==> src/rtl/trap_redirect_pkg.sv <==
// Shared types and constants for the trap/return redirect controller.
// Optional feature macro: TRAP_VECTORED_EN (vectored interrupt targets).
package trap_redirect_pkg;

    typedef enum logic [1:0] {
        IDLE     = 2'd0,
        FLUSH    = 2'd1,
        REDIRECT = 2'd2,
        DRAIN    = 2'd3
    } trap_st_e;

    localparam logic [1:0] MTVEC_MODE_VECTORED = 2'b01;
    localparam int         CAUSE_INT_BIT       = 31;

    // Fetch targets are always word aligned; the low CSR bits carry mode or are ignored.
    function automatic logic [31:0] align4(input logic [31:0] addr);
        return {addr[31:2], 2'b00};
    endfunction

endpackage

==> src/rtl/trap_redirect_if.sv <==
// CSR-event inputs and fetch/pipeline-control outputs of trap_redirect.
// master = CSR unit / fetch / pipeline side, slave = trap_redirect.
interface trap_redirect_if;

    logic        is_trap;
    logic        is_mret;
    logic [31:0] trap_cause;
    logic [31:0] mtvec;
    logic [31:0] mepc;
    logic        ifu_ready;
    logic        redirect_valid;
    logic [31:0] redirect_pc;
    logic        flush_if;
    logic        flush_id;
    logic        flush_exe;
    logic        stall_pipe;
    logic        trap_busy;

    modport master (
        output is_trap, is_mret, trap_cause, mtvec, mepc, ifu_ready,
        input  redirect_valid, redirect_pc, flush_if, flush_id, flush_exe,
               stall_pipe, trap_busy
    );

    modport slave (
        input  is_trap, is_mret, trap_cause, mtvec, mepc, ifu_ready,
        output redirect_valid, redirect_pc, flush_if, flush_id, flush_exe,
               stall_pipe, trap_busy
    );

endinterface

==> src/rtl/trap_target_calc.sv <==
// Combinational redirect-target selection: trap vector from mtvec or return address from mepc.
// TRAP_VECTORED_EN adds vectored-mode interrupt offsets; it is tested only here.
module trap_target_calc
    import trap_redirect_pkg::*;
(
    input  logic        is_trap,
    input  logic [31:0] trap_cause,
    input  logic [31:0] mtvec,
    input  logic [31:0] mepc,
    output logic [31:0] target
);

`ifdef TRAP_VECTORED_EN
    logic unused_cause_bit;
    assign unused_cause_bit = trap_cause[30];

    always_comb begin
        // NOTE: assign a default first in every always_comb path so no latch is inferred.
        target = is_trap ? align4(mtvec) : align4(mepc);
        // Only interrupts in vectored mode get an offset; modes 10/11 fall back to the base.
        if (is_trap && (mtvec[1:0] == MTVEC_MODE_VECTORED) && trap_cause[CAUSE_INT_BIT])
            target = align4(mtvec) + {trap_cause[29:0], 2'b00};
    end
`else
    logic unused_direct_bits;
    assign unused_direct_bits = ^{trap_cause, mtvec[1:0]};

    always_comb begin
        target = is_trap ? align4(mtvec) : align4(mepc);
    end
`endif

endmodule

==> src/rtl/trap_redirect.sv <==
// Trap/mret redirect controller: flush, redirect handshake with fetch, then drain stall.
// Vectored interrupt targets are enabled by defining TRAP_VECTORED_EN.
module trap_redirect
    import trap_redirect_pkg::*;
#(
    parameter int unsigned DRAIN_CYCLES = 2
) (
    input  logic            clk,
    input  logic            rstn,
    trap_redirect_if.slave  bus
);

    localparam logic [3:0] DRAIN_LOAD = 4'(DRAIN_CYCLES);

    trap_st_e    state, state_nx;
    logic [3:0]  drain_cnt;
    logic [31:0] pc_q;
    logic [31:0] target;
    logic        event_in;
    logic        handshake;

    assign event_in  = bus.is_trap | bus.is_mret;
    assign handshake = (state == REDIRECT) && bus.ifu_ready;

    trap_target_calc u_target (
        .is_trap    (bus.is_trap),
        .trap_cause (bus.trap_cause),
        .mtvec      (bus.mtvec),
        .mepc       (bus.mepc),
        .target     (target)
    );

    always_ff @(posedge clk or negedge rstn) begin
        // NOTE: sequential state uses non-blocking assignments so every register samples pre-edge values.
        if (!rstn) state <= IDLE;
        else       state <= state_nx;
    end

    always_comb begin
        state_nx = state;
        unique case (state)
            IDLE:     if (event_in) state_nx = FLUSH;
            FLUSH:    state_nx = REDIRECT;
            REDIRECT: if (bus.ifu_ready) state_nx = (DRAIN_LOAD == 4'd0) ? IDLE : DRAIN;
            DRAIN:    if (drain_cnt <= 4'd1) state_nx = IDLE;
            default:  state_nx = IDLE;
        endcase
    end

    always_ff @(posedge clk or negedge rstn) begin
        if (!rstn)                  drain_cnt <= 4'd0;
        else if (handshake)         drain_cnt <= DRAIN_LOAD;
        else if (state == DRAIN)    drain_cnt <= drain_cnt - 4'd1;
    end

    // Target is captured only on the accepted event so later CSR writes cannot disturb it.
    always_ff @(posedge clk or negedge rstn) begin
        if (!rstn)                              pc_q <= 32'd0;
        else if ((state == IDLE) && event_in)   pc_q <= target;
    end

    assign bus.redirect_pc    = pc_q;
    assign bus.redirect_valid = (state == REDIRECT);
    assign bus.flush_if       = (state == FLUSH);
    assign bus.flush_id       = (state == FLUSH);
    assign bus.flush_exe      = (state == FLUSH);
    assign bus.stall_pipe     = (state != IDLE);
    assign bus.trap_busy      = (state != IDLE);

endmodule

==> src/flat_wrapper.sv <==
// flat-port wrapper written by rule: the top's interface ports become plain ports
module trap_redirect_flat import trap_redirect_pkg::*;
#(
    parameter int unsigned DRAIN_CYCLES = 2
)
  (clk, rstn, bus_is_trap, bus_is_mret, bus_trap_cause, bus_mtvec, bus_mepc, bus_ifu_ready, bus_redirect_valid, bus_redirect_pc, bus_flush_if, bus_flush_id, bus_flush_exe, bus_stall_pipe, bus_trap_busy);
  trap_redirect_if bus_i ();
  input  logic clk;
  input  logic rstn;
  input wire logic [$bits(bus_i.is_trap)-1:0] bus_is_trap;
  input wire logic [$bits(bus_i.is_mret)-1:0] bus_is_mret;
  input wire logic [$bits(bus_i.trap_cause)-1:0] bus_trap_cause;
  input wire logic [$bits(bus_i.mtvec)-1:0] bus_mtvec;
  input wire logic [$bits(bus_i.mepc)-1:0] bus_mepc;
  input wire logic [$bits(bus_i.ifu_ready)-1:0] bus_ifu_ready;
  output wire logic [$bits(bus_i.redirect_valid)-1:0] bus_redirect_valid;
  output wire logic [$bits(bus_i.redirect_pc)-1:0] bus_redirect_pc;
  output wire logic [$bits(bus_i.flush_if)-1:0] bus_flush_if;
  output wire logic [$bits(bus_i.flush_id)-1:0] bus_flush_id;
  output wire logic [$bits(bus_i.flush_exe)-1:0] bus_flush_exe;
  output wire logic [$bits(bus_i.stall_pipe)-1:0] bus_stall_pipe;
  output wire logic [$bits(bus_i.trap_busy)-1:0] bus_trap_busy;
  assign bus_i.is_trap = bus_is_trap;
  assign bus_i.is_mret = bus_is_mret;
  assign bus_i.trap_cause = bus_trap_cause;
  assign bus_i.mtvec = bus_mtvec;
  assign bus_i.mepc = bus_mepc;
  assign bus_i.ifu_ready = bus_ifu_ready;
  assign bus_redirect_valid = bus_i.redirect_valid;
  assign bus_redirect_pc = bus_i.redirect_pc;
  assign bus_flush_if = bus_i.flush_if;
  assign bus_flush_id = bus_i.flush_id;
  assign bus_flush_exe = bus_i.flush_exe;
  assign bus_stall_pipe = bus_i.stall_pipe;
  assign bus_trap_busy = bus_i.trap_busy;
  trap_redirect #(.DRAIN_CYCLES(DRAIN_CYCLES)) u_core (.clk(clk), .rstn(rstn), .bus(bus_i));
endmodule
==> config.mk <==
export PLATFORM = ihp-sg13g2
export DESIGN_NAME = trap_redirect_flat
export DESIGN_NICKNAME = d
export VERILOG_FILES = /design/src/rtl/trap_redirect_pkg.sv /design/src/rtl/trap_redirect_if.sv /design/src/rtl/trap_target_calc.sv /design/src/rtl/trap_redirect.sv /design/src/flat_wrapper.sv
export SDC_FILE = /design/constraint.sdc
export NUM_CORES = 1
export LEC_CHECK = 0
export ABC_AREA = 1
export BUFFER_PORTS_ARGS = -buffer_cell sg13g2_buf_2
export CAP_MARGIN = 20
export CORE_AREA = 20 20 113 116
export DETAILED_ROUTE_END_ITERATION = 16
export DIE_AREA = 0 0 133 136
export PLACE_DENSITY_LB_ADDON = 0.05
export SETUP_SLACK_MARGIN = 0.05
export SLEW_MARGIN = 20
export SYNTH_ARGS = -nofsm -noshare
export SYNTH_HDL_FRONTEND = slang
export SYNTH_SLANG_ARGS = --single-unit
==> constraint.sdc <==
create_clock -name clk -period 1 [get_ports clk]
set_input_delay 0.05 -clock clk [delete_from_list [all_inputs] [get_ports clk]]
set_output_delay 0.05 -clock clk [all_outputs]
set_load 0.02 [all_outputs]
# Yosys cells after proc, flatten, opt, wreduce, memory -nomap -nowiden
# Cells that the tools add are included.
# classes
muxes	7
reduce_logical	6
n_eq_ne	6
bitwise	1
n_addsub	1
magnitude_cmp	1
# op_table
op	n
two-way mux 32 bit	1
two-way mux 4 bit	2
case mux 2 bit (4 select lines)	1
two-way mux 2 bit	3
equality test 2 bit, second input constant	2
<= comparator 4 x 1 -> 1 bit, second input constant	1
inequality test 2 x 1 -> 1 bit, second input constant	2
nonzero test 2 bit	2
subtractor 4 x 1 -> 4 bit, second input constant	1
AND reduction 3 bit	1
equality test 2 x 1 -> 1 bit, second input constant	1
logical AND 1 bit	2
zero test 2 bit	1
inequality test 2 bit, second input constant	1
bitwise OR 1 bit	1
# word_totals
regBits	38
output_inout_bits	38
wordCells	25
inputBits	101

# Depth between registers and ports, before layout
# Gate-level depths: netlist (run 1).
# logic_depth
ltp_word	3
mapped_depth	7
depth_no_buf	5

# Cells and area by module
# A second synthesis (run 1) with hierarchy kept.
# unflattened
cells_unflattened	286
area_unflattened_um2	4234.8
# modules_own_cells
mod	n_inst	seq_area_each_um2	cells_each	area_per_inst_um2
trap_redirect	1	1861.6	185	3033.7
trap_target_calc	1	0.0	101	1201.1

# Least setup slack after synthesis (run 1)
# OpenSTA, ideal clock, no wires.
# synth_path
path_type	reg-to-reg
from	reg u_core.state[0]
to	reg u_core.pc_q[10] (netlist: u_core.bus.redirect_pc[10])
path_buffers	2
path_stages_with_launch	8
t_arrival_ns	0.699
path_slack_ns	0.175
setup_time_ns	0.126
path_cell_list	dfrbpq_1 inv_4 nand2_2 nor2_2 buf_8 buf_16 nand2_2 o21ai_1
# synth_via
elab_chain_cells	2
# synth_rtl
element	line_no	source
from (decl)	trap_redirect.sv:15	trap_st_e state, state_nx;
from (signal assigned)	trap_redirect.sv:36	else state <= state_nx;
zero test 2 bit	trap_redirect.sv:59	else if ((state == IDLE) && event_in) pc_q <= target;
logical AND 1 bit	trap_redirect.sv:59	
to (signal assigned)	trap_redirect.sv:59	
to (decl)	trap_redirect.sv:17	logic [31:0] pc_q;
# No other way between the ends.
# A chain may end at the register's enable or synchronous reset.

# Final worst setup path (run 1)
# layout_path
from	reg u_core.state[1]
to	reg u_core.pc_q[19] (netlist: u_core.bus.redirect_pc[19])
# Same word-level chain as after synthesis.

==> results.md, run 1 <==
* Cell count after synthesis at between 200 and 300
* Average cell area after synthesis at roughly 14 um2
* Final Non-Filler Cells at between 400 and 500
* Multi-input logic area at ~0.0014 mm2
* Fill cell count at between 400 and 500
* Design area at between 0.004 and 0.005 mm2
* Layout area overhead at 27.61%
* Max-fanout violation count at 0
* CP max FO at 7
* FMAX at around 1100 MHz
* MaxCap Viol Count at 0
* Die width at roughly 130 um
* Commonest non-fill, non-tap cell in the layout: buf_2
* CTS Root Cell: buf_4
* Compound-Gate Fraction of Synth Area at 0.1502
* Final setup margin at a little over 90 ps
* CTS HTree Levels at 3
* LEAKAGE at approximately 240 nW
* Routability congestion estimate at 0.5316
* Vias in the first global route at between 1500 and 2000
* Initial Utilization at 0.4629
* WL final at 8.027 mm
* Initial antenna violation count at 0
* Rows at 24
* RSZ-0062 raised after global routing: true
* Clock Tree Buf Depth at 2
* Hold Fails Final Rpt at 0
* Sequential cell area at roughly 0.0018 mm2
* Clock-pin slew on the worst setup and hold paths at 40 ps
* Core area at 0.008404 mm2
* Worst hold path type: in -> async
* WL per Instance at 19.97 um
* First-pass GRT wire length at approximately 12 mm
* Iteration-0 DRC Markers at 33
* Clock Skew at between 6 and 7 ps
* Most frequent cells in the layout: buf_2 (107), inv_1 (67), o21ai_1 (62), nand2_1 (42), dfrbpq_1 (34)
* TAP cells at 0
* Ys Warns at 1
* Critical Path RT at 1090 ps
* Gr usage total at 0.06166
* Post-DP HPWL at around 6.6 mm
* Fin crit share at 0.9073
* Max transition margin at 0.9247
* Startpoint types: flip-flop
* Seq cells post-synth at 36
* WS Path Type: reg -> reg
* Die height at about 140 um
* Synth unique cells at 19
* Final setup fails at 0
* Pre-CTS setup slack at just over 40 ps
* Post-Synthesis Cell Area at 0.003890 mm2
* # clock sinks at 36
* Simple-Gate Fraction of Synth Area at 0.1912
* Mux contribution to synthesized area at 0
* TritonCTS clock tree: done
* Total placed cells including tap cells at 384
* Total CTS buffers at 9
* Die area at ~0.018 mm2
* XOR/XNOR Fraction of Synth Area at 0.007463
* Pwr per Cell Area at roughly 1200 mW/mm2
* Sequential area share after synthesis at 0.4534
* Vias per cell at between 4 and 5
* Setup_tns at 0 ps
* Count of final max-slew check failures at 0
* Gr ovfl total at 0
* Worst Tran Pin Value at 188.8 ps
* Ant diodes at 0
* Pre-antenna DRT Iters at 3
* NumNets Final at about 500
* Largest net degree at the start of global routing at 9
* Post-route ant nets at 0
* Share of layout cells above drive strength 1 at 0.4030
* Status: complete, no violations
* Largest family of logic cells by synthesized area: buffers and inverters
* IO Count at between 100 and 150
* DR DRC count at 0
* Pwr Total at ~6.1 mW
* Placed cell areas at between 0.004 and 0.005 mm2
* DR vias at between 1500 and 2000
* IO Port Bufs at 100
* CP Data Arrival Time at 1000 ps
* Worst setup EP type: flip-flop
* Clock network latency to the later pin of the worst-skew pair at 230 ps
* Maximum VDD drop at a little over 30 mV
* Post-route minimum period at 907.3 ps
[metal layers]
metal   wire (um)  global-route usage
Metal3       3504             0.09918
Metal5          0                   0
Metal4          6                   0
Metal2       4516              0.1552
[path summary, 6_finish.rpt]
| path | from | to | slack [ps] | depth (start not counted) |
|---|---|---|---|---|
| worst max-delay path | u_core.state[1] | u_core.bus.redirect_pc[19] | 90 | 7 |
| worst min-delay path | rstn | u_core.bus.redirect_pc[29] | 70 | 1 |
| worst max register to register | u_core.state[1] | u_core.bus.redirect_pc[19] | 90 | 7 |
| worst min register to register | u_core.bus.redirect_pc[3] | u_core.bus.redirect_pc[3] | 300 | 2 |
| max in group asynchronous | rstn | u_core.bus.redirect_pc[22] | 580 | 3 |
| min in group clk | bus_mtvec[9] | u_core.bus.redirect_pc[9] | 70 | 5 |
[metrics by stage]
stage / util / hold slack (ps)
6_report: 0.5907 / 66.67
5_1_grt: 0.5907 / 57.85
4_1_cts: 0.5805 / 58.47
3_5_place_dp: 0.5594 / 233.3
3_3_place_gp: 0.5594 / 235.1
2_1_floorplan: - / 147.0
[cell usage after synthesis]
| master | instances | area [um2] |
|---|---|---|
| a21o_1 | 1 | 12.70 |
| buf_2 | 1 | 9.072 |
| nand2_1 | 42 | 304.8 |
| buf_16 | 6 | 272.2 |
| nand3_1 | 3 | 27.22 |
| buf_1 | 10 | 72.58 |
| a21oi_1 | 1 | 9.072 |
| tielo | 1 | 7.258 |
| o21ai_1 | 62 | 562.5 |
| nand2b_1 | 1 | 9.072 |
| nand2_2 | 31 | 337.5 |
| nor2_1 | 6 | 43.55 |
| buf_8 | 2 | 47.17 |
| inv_1 | 63 | 342.9 |
| inv_4 | 1 | 10.89 |
| xnor2_1 | 2 | 29.03 |
| dfrbpq_1 | 36 | 1764 |
| inv_2 | 1 | 7.258 |
| nor2_2 | 2 | 21.77 |
[power breakdown]
| part | total (mW) | switching (mW) | internal [mW] |
|---|---|---|---|
| Combinational | 2.30 | 1.28 | 1.02 |
| Sequential | 3.10 | 0.214 | 2.89 |
| Clock | 0.676 | 0.334 | 0.341 |
| Total | 6.08 | 1.83 | 4.25 |
[state kept, by name (all words and copies together), names as in the netlist]
register	cells
u_core.bus.redirect_pc	30
u_core.drain_cnt	4
u_core.state	2
[critical path, cell delays in order, from the launching register on]
cell	delay [ps]
dfrbpq_2	190
inv_2	40
nand2_2	70
nor2_2	150
buf_8	130
buf_2	100
nand2_2	50
o21ai_1	40
[logic make-up after synthesis]
kind of cell / Yosys count
flops: 36
simple gates: 85
xor+xnor: 2
buf+inv: 84
compound gates: 64
other cells: 1
[repair_timing]
| action | in CTS | in global routing |
|---|---|---|
| setup buffers | 0 | 4 |
| hold buffers | 1 | 0 |
| resized for setup | 3 | 10 |
| pin swaps | 0 | 2 |
| hold endpoints to repair | 1 | 0 |
| setup endpoints to repair | 6 | 22 |
[area by class of cell]
type / instances / area share
timing repair buffer: 135 / 0.2643
multi-input combinational: 151 / 0.2734
inverter: 65 / 0.07273
sequential: 36 / 0.3560
clock buffer: 9 / 0.02632
tie: 2 / 0.002924
clock inverter: 4 / 0.004386
Power figures use the tool's default switching activity.
==> run 2, diff against run 1 <==
CORE_AREA = 20 20 115 118   (was 20 20 113 116)
CTS_BUF_LIST = sg13g2_buf_4   (was not set)
DIE_AREA = 0 0 135 138   (was 0 0 133 136)
SYNTH_HIERARCHICAL = 1   (was not set)
==> run 2 against run 1 <==
Hold slack improved by 2.4 ps. Critical path type unchanged. Power rose by 1.9%. Clock power is 2% lower. Non-clock buffer count is 2 lower. Synthesized cell count rose by 5.1%. Combinational power down 2%.
==> results.md, run 2 <==
* Status: complete, no violations
* Clock-pin slew on the worst setup and hold paths at ~40 ps
* Crit. Startpoint: u_core/state[1]
* Slowest cell on the critical path: dfrbpq_2
* CTS HTree Levels at 3
* WL final at 8.316 mm
* Pre-antenna DRT Iters at 4
* LEAKAGE at between 200 and 300 nW
* Clock network latency to the later pin of the worst-skew pair at around 220 ps
* Routability congestion estimate at roughly 0.53
* Startpoint types: flip-flop
* Post-Synthesis Cell Area at ~0.0042 mm2
* Fin crit share at 0.9184
* Clock Tree Buf Depth at 2
* Most frequent cells after synthesis: nand2_1 (71), nand2_2 (61), inv_1 (40)
* Final setup fails at 0
* Total CTS buffers at 9
* CP delay by family, top: buffers and inverters
* Flop2flop setup slack at approximately 82 ps
* Sequential area share after synthesis at 0.4396
* Post-route ant nets at 0
* Vias per cell at between 4 and 5
* FMAX at 1089 MHz
* Most common cell on crit path: buf_1
* Share of Yosys cell area claimed by the top area cell type at 0.4396
* Synth unique cells at 20
* Most frequent cells in the layout: buf_2 (113), nand2_1 (71), nand2_2 (61), inv_1 (42), dfrbpq_1 (36)
* Cell count after synthesis at between 200 and 300
* Share of layout cells above drive strength 1 at 0.4782
* Rows at 25
* CTS Root Cell: buf_4
* Slowest stage delay, CP at approximately 210 ps
* TAP cells at 0
* Design area at about 0.0052 mm2
* Main synth FF type: dfrbpq_1
* Die area at 0.01863 mm2
* Pwr Total at about 6.2 mW
* CP Data Arrival Time at between 1000 and 1500 ps
* Count of final max-slew check failures at 0
* DR DRC count at 0
* GR Layer Usage Metal3 at 0.1003
* Reg2Reg Launch Point: u_core/state[1]
* Setup_tns at 0 ps
* # clock sinks at 38
* Worst R2R End: u_core/bus.redirect_pc[30]
* MaxCap Viol Count at 0
* Post-route minimum period at about 920 ps
* Cell count of the worst reg-to-reg path at 7
* Critical Path RT at about 1100 ps
* Vias in the first global route at a little over 2000
* Post-DP HPWL at between 6 and 7 mm
* Die height at between 100 and 150 um
* Synth top area cells: dfrbpq_1 (44%), nand2_2 (16%), nand2_1 (12%)
* Max reg flops at 32
* Worst Tran Pin Value at ~210 ps
* Worst setup path end: u_core/bus.redirect_pc[30]
* Crit-path cells: inv_4 -> nand2_2 -> nand2b_2 -> buf_8 -> buf_1 -> buf_1 -> o21ai_1
* Seq cells post-synth at 38
* Die width at about 140 um
* Hold Fails Final Rpt at 0
* Worst path depth at 7
* Grt Metal4 use at 0
* IO Count at 139
* Pwr per Cell Area at approximately 1200 mW/mm2
* NumNets Final at between 500 and 600
* Maximum VDD drop at 9.780 mV
* CP max FO at 7
* DR WL Metal4 at approximately 28 um
* First-pass GRT wire length at approximately 13 mm
* Commonest non-fill, non-tap cell in the layout: buf_2
* Clock Skew at 3.401 ps
* Post-synth top area cell: dfrbpq_1
* Metal3 WL post-DR at 3.661 mm
* Ant diodes at 0
* TritonCTS clock tree: done
* Initial antenna violation count at 0
* Iteration-0 DRC Markers at 33
* IO Port Bufs at ~100
* WL per Instance at a little over 20 um
* Average cell area after synthesis at approximately 15 um2
* Buf/Inv on CP at 4
* Gr ovfl total at 0
* WS Path Type: reg -> reg
* Worst hold path type: in -> reg
* Ys Warns at 5
* Max transition margin at 0.9170
* RSZ-0062 raised after global routing: true
* Max-fanout violation count at 0
* GRT Metal2 Usage at 0.1537
* Wire length on Metal2 at roughly 4.6 mm
* Worst setup EP type: flip-flop
* Largest net degree at the start of global routing at 9
* Gr usage total at 0.06215
* Initial Utilization at 0.4739
* Most Crowded Layer GR: Metal2
* DR vias at ~1900
* Core area at 0.008936 mm2
* Layout area overhead at 23.01%
* Most numerous cell in the Yosys netlist: nand2_1
* Placed cell areas at 0.004984 mm2
[run 2: cell types whose count changed after synthesis, sizes merged]
cell,previous run,this run
dfrbpq,36,38
nand2b,1,2
a21oi,1,0
nand3,3,6
nand3b,0,1
a21o,1,0
nor3,0,2
xnor2,2,0
inv,65,43
nor2,8,9
o21ai,62,33
nand2,73,132
[run 2: layout make-up]
| class | instances | area (um2) |
|---|---|---|
| clock inverters | 2 | 10.89 |
| repair buffers | 133 | 1265 |
| multi-input cells | 185 | 1653 |
| fillers | 513 | 3727 |
| inverters | 43 | 270.3 |
| flip-flops and latches | 38 | 1865 |
| tie cells | 2 | 14.52 |
| clock buffers | 9 | 130.6 |
[run 2: where the power goes]
part	total, mW	internal, mW	switching, mW
Clock	0.665	0.335	0.330
Combinational	2.26	0.966	1.29
Sequential	3.27	3.04	0.230
[run 2: cell families after synthesis]
logic type	after synthesis	synth area share
buffers and inverters	62	0.1684
and+or+nand+nor	152	0.3196
DFF	38	0.4396
other	1	0.001714
AOI/OAI and AO/OA	33	0.07069
[run 2: worst register-to-register path, stage by stage (launching register included)]
cell and delay [ps]:
dfrbpq_2 210, inv_4 40, nand2_2 50, nand2b_2 170
buf_8 120, buf_1 70, buf_1 70, o21ai_1 70
[run 2: worst min path at each step]
stage	endpoint	cells past startpoint	from	slack, ps
2_1_floorplan	u_core/bus.redirect_pc[0]	0	rstn	150
3_3_place_gp	u_core/bus.redirect_pc[27]	2	u_core/bus.redirect_pc[27]	280
3_5_place_dp	u_core/bus.redirect_pc[5]	2	u_core/bus.redirect_pc[5]	280
4_1_cts	u_core/bus.redirect_pc[5]	5	bus_mepc[5]	60
5_1_grt	u_core/bus.redirect_pc[30]	5	bus_mepc[30]	60
6_report	u_core/bus.redirect_pc[5]	5	bus_mepc[5]	70
[run 2: routing by layer]
metal / vias to the layer above / part of all wire
Metal1: 1127 / -
Metal2: 792 / 0.56
Metal3: 6 / 0.44
Metal4: 0 / 0.0034
Metal5: - / 0
[run 2: stage by stage]
step | std cells | hold slack [ps] | utilization | setup WS (ps)
3_3_place_gp | 395 | 276.0 | 0.5578 | 97.90
4_1_cts | 406 | 62.12 | 0.5736 | 53.72
6_report | 412 | 69.04 | 0.5829 | 81.57
5_1_grt | 412 | 64.06 | 0.5829 | 37.70
2_1_floorplan | 287 | 147.0 | - | 156.2
3_5_place_dp | 395 | 279.7 | 0.5578 | 54.82
[run 2: what timing repair did]
item,CTS,global route
hold buffers,0,0
setup buffers,0,6
endpoints found under the setup margin,0,27
endpoints found under the hold margin,0,0
resized for setup,0,8
==> run 3, diff against run 2 <==
CORE_AREA = 20 20 112 115   (was 20 20 115 118)
DIE_AREA = 0 0 132 135   (was 0 0 135 138)
HOLD_SLACK_MARGIN = 0.1   (was not set)
SKIP_CTS_REPAIR_TIMING = 1   (was not set)
SYNTH_HIERARCHICAL = not set   (was 1)
==> run 3 against run 2 <==
Critical path type is now in -> reg. Wire length rose by 10%. Sequential share of layout area fell by 4.5 points. Register-to-register slack improved by 30 ps. Die area fell by 4.3%. Clock power rose by 2%. Sequential power fell by 5%. First-iteration DRC count rose to 2.7 times the previous value. Hold slack improved by 14 ps.
==> results.md, run 3 (synthesis results as in run 1) <==
* Status: complete, no violations
* Maximum VDD drop at 7.575 mV
* Gr usage total at 0.06326
* Die width at about 130 um
* WL per Instance at roughly 21 um
* Rows at 24
* NumNets Final at 542
* Worst hold path type: in -> reg
* Clock network latency to the later pin of the worst-skew pair at 220 ps
* Iteration-0 DRC Markers at 90
* Layout area overhead at 45.01%
* Max-fanout violation count at 0
* Cell count of the worst reg-to-reg path at 7
* Fill cell count at roughly 420
* Die height at 135 um
* WL final at ~9.2 mm
* First-pass GRT wire length at between 10 and 15 mm
* Final setup margin at between 50 and 60 ps
* Count of final max-slew check failures at 0
* TAP cells at 0
* Ant diodes at 0
* Max transition margin at 0.9061
* Initial antenna violation count at 0
* Clock-pin slew on the worst setup and hold paths at ~40 ps
* RSZ-0062 raised after global routing: true
* Total CTS buffers at 9
* Commonest non-fill, non-tap cell in the layout: buf_2
* Hold Fails Final Rpt at 0
* Vias per cell at 4.686
* Pre-antenna DRT Iters at 4
* Post-route ant nets at 0
* Vias in the first global route at approximately 2000
* IO Port Bufs at 100
* CTS Root Cell: buf_4
* DR vias at between 2000 and 2500
* WHS Endpoint: u_core.bus.redirect_pc[3]
* IO Count at 139
* Setup_tns at 0 ps
* Routability congestion estimate at 0.5435
* Largest net degree at the start of global routing at 9
* Worst Tran Pin Value at around 240 ps
* Initial Utilization at 0.4677
* Fin crit share at 0.9446
* Die area at approximately 0.018 mm2
* CTS HTree Levels at 3
* DR DRC count at 0
* TritonCTS clock tree: done
* Reg2Reg Launch Point: u_core.state[1]
* CP max FO at 1
* Max reg flops at 30
* Startpoint types: input port
* Clock Tree Buf Depth at 2
* Worst setup EP type: flip-flop
* Multi-input logic area at around 0.0014 mm2
* Core area at roughly 0.0083 mm2
* CP Data Arrival Time at between 1000 and 1500 ps
* Post-DP HPWL at roughly 6.7 mm
* Gr ovfl total at 0
* FMAX at approximately 1100 MHz
* Design area at 0.005641 mm2
* LEAKAGE at approximately 210 nW
* Share of layout cells above drive strength 1 at 0.3589
* Worst R2R End: u_core.bus.redirect_pc[7]
* Placed cell areas at roughly 0.0047 mm2
* Sequential cell area at between 0.0015 and 0.002 mm2
* Post-route minimum period at between 900 and 1000 ps
* Pwr per Cell Area at 1085 mW/mm2
* WS Path Type: in -> reg
* Clock Skew at between 2 and 3 ps
* Flop2flop setup slack at approximately 110 ps
* Most frequent cells in the layout: buf_2 (105), inv_1 (67), o21ai_1 (62), dlygate4sd3_1 (47), nand2_1 (42)
* Min-delay src: bus_mtvec[3]
* Final setup fails at 0
* Pre-CTS setup slack at just over 70 ps
* # clock sinks at 36
* Min-Delay Path Depth at 5
* Crit. Startpoint: bus_mtvec[17]
* MaxCap Viol Count at 0
* Critical Path RT at between 1000 and 1500 ps
-- run 3: changes by cell type in the layout (fill, tap and decap cells not counted), sizes merged, moves of 2 or more --
cell         before  now
buf             142  138
dfrbpq           38   36
dlygate4sd3       0   47
inv              45   69
nand2           132   73
nand3             6    3
nor3              2    0
o21ai            33   62
xnor2             0    2
-- run 3: layout make-up --
class / instances / share of cell area
multi-input combinational: 151 / 0.2406
tie: 2 / 0.002573
clock buffer: 9 / 0.02316
sequential: 36 / 0.3133
inverter: 65 / 0.06401
timing repair buffer: 176 / 0.3525
clock inverter: 4 / 0.003860
-- run 3: worst max-delay path by stage --
stage                                 end  slack [ps]  cells past startpoint
3_3_place_gp   u_core.bus.redirect_pc[31]          90                      7
3_5_place_dp   u_core.bus.redirect_pc[28]          70                      7
4_1_cts         u_core.bus.redirect_pc[2]          50                      7
6_report       u_core.bus.redirect_pc[17]          60                      7
2_1_floorplan  u_core.bus.redirect_pc[10]         180                      7
5_1_grt        u_core.bus.redirect_pc[17]          50                      7
-- run 3: per-layer routing --
metal / routed length, um / GRT usage / up-vias
Metal1: - / - / 1179
Metal2: 5287 / 0.1576 / 883
Metal3: 3818 / 0.1030 / 14
Metal4: 57 / 0 / 0
Metal5: 0 / 0 / -
-- run 3: critical path, cell delays in order --
cell	delay (ps)
dlygate4sd3_1	350
buf_2	70
nand2_1	50
o21ai_1	50
dlygate4sd3_1	400
nand2_2	40
o21ai_1	30
-- run 3: per-stage QoR --
stage / hold WS (ps) / instances / util / total power, mW
after global placement: 236.6 / 381 / 0.5604 / 5.246
after CTS: 1.848 / 394 / 0.5788 / 5.986
after detailed placement: 238.2 / 381 / 0.5604 / 5.293
after global routing: 101.2 / 443 / 0.6782 / 6.491
after floorplan: 147.0 / 273 / - / 4.729
final: 83.46 / 443 / 0.6782 / 6.122
-- run 3: report_power, final --
group	total [mW]	switching (mW)	internal, mW
clock	0.679	0.338	0.341
combinational	2.33	1.28	1.05
sequential	3.11	0.225	2.89
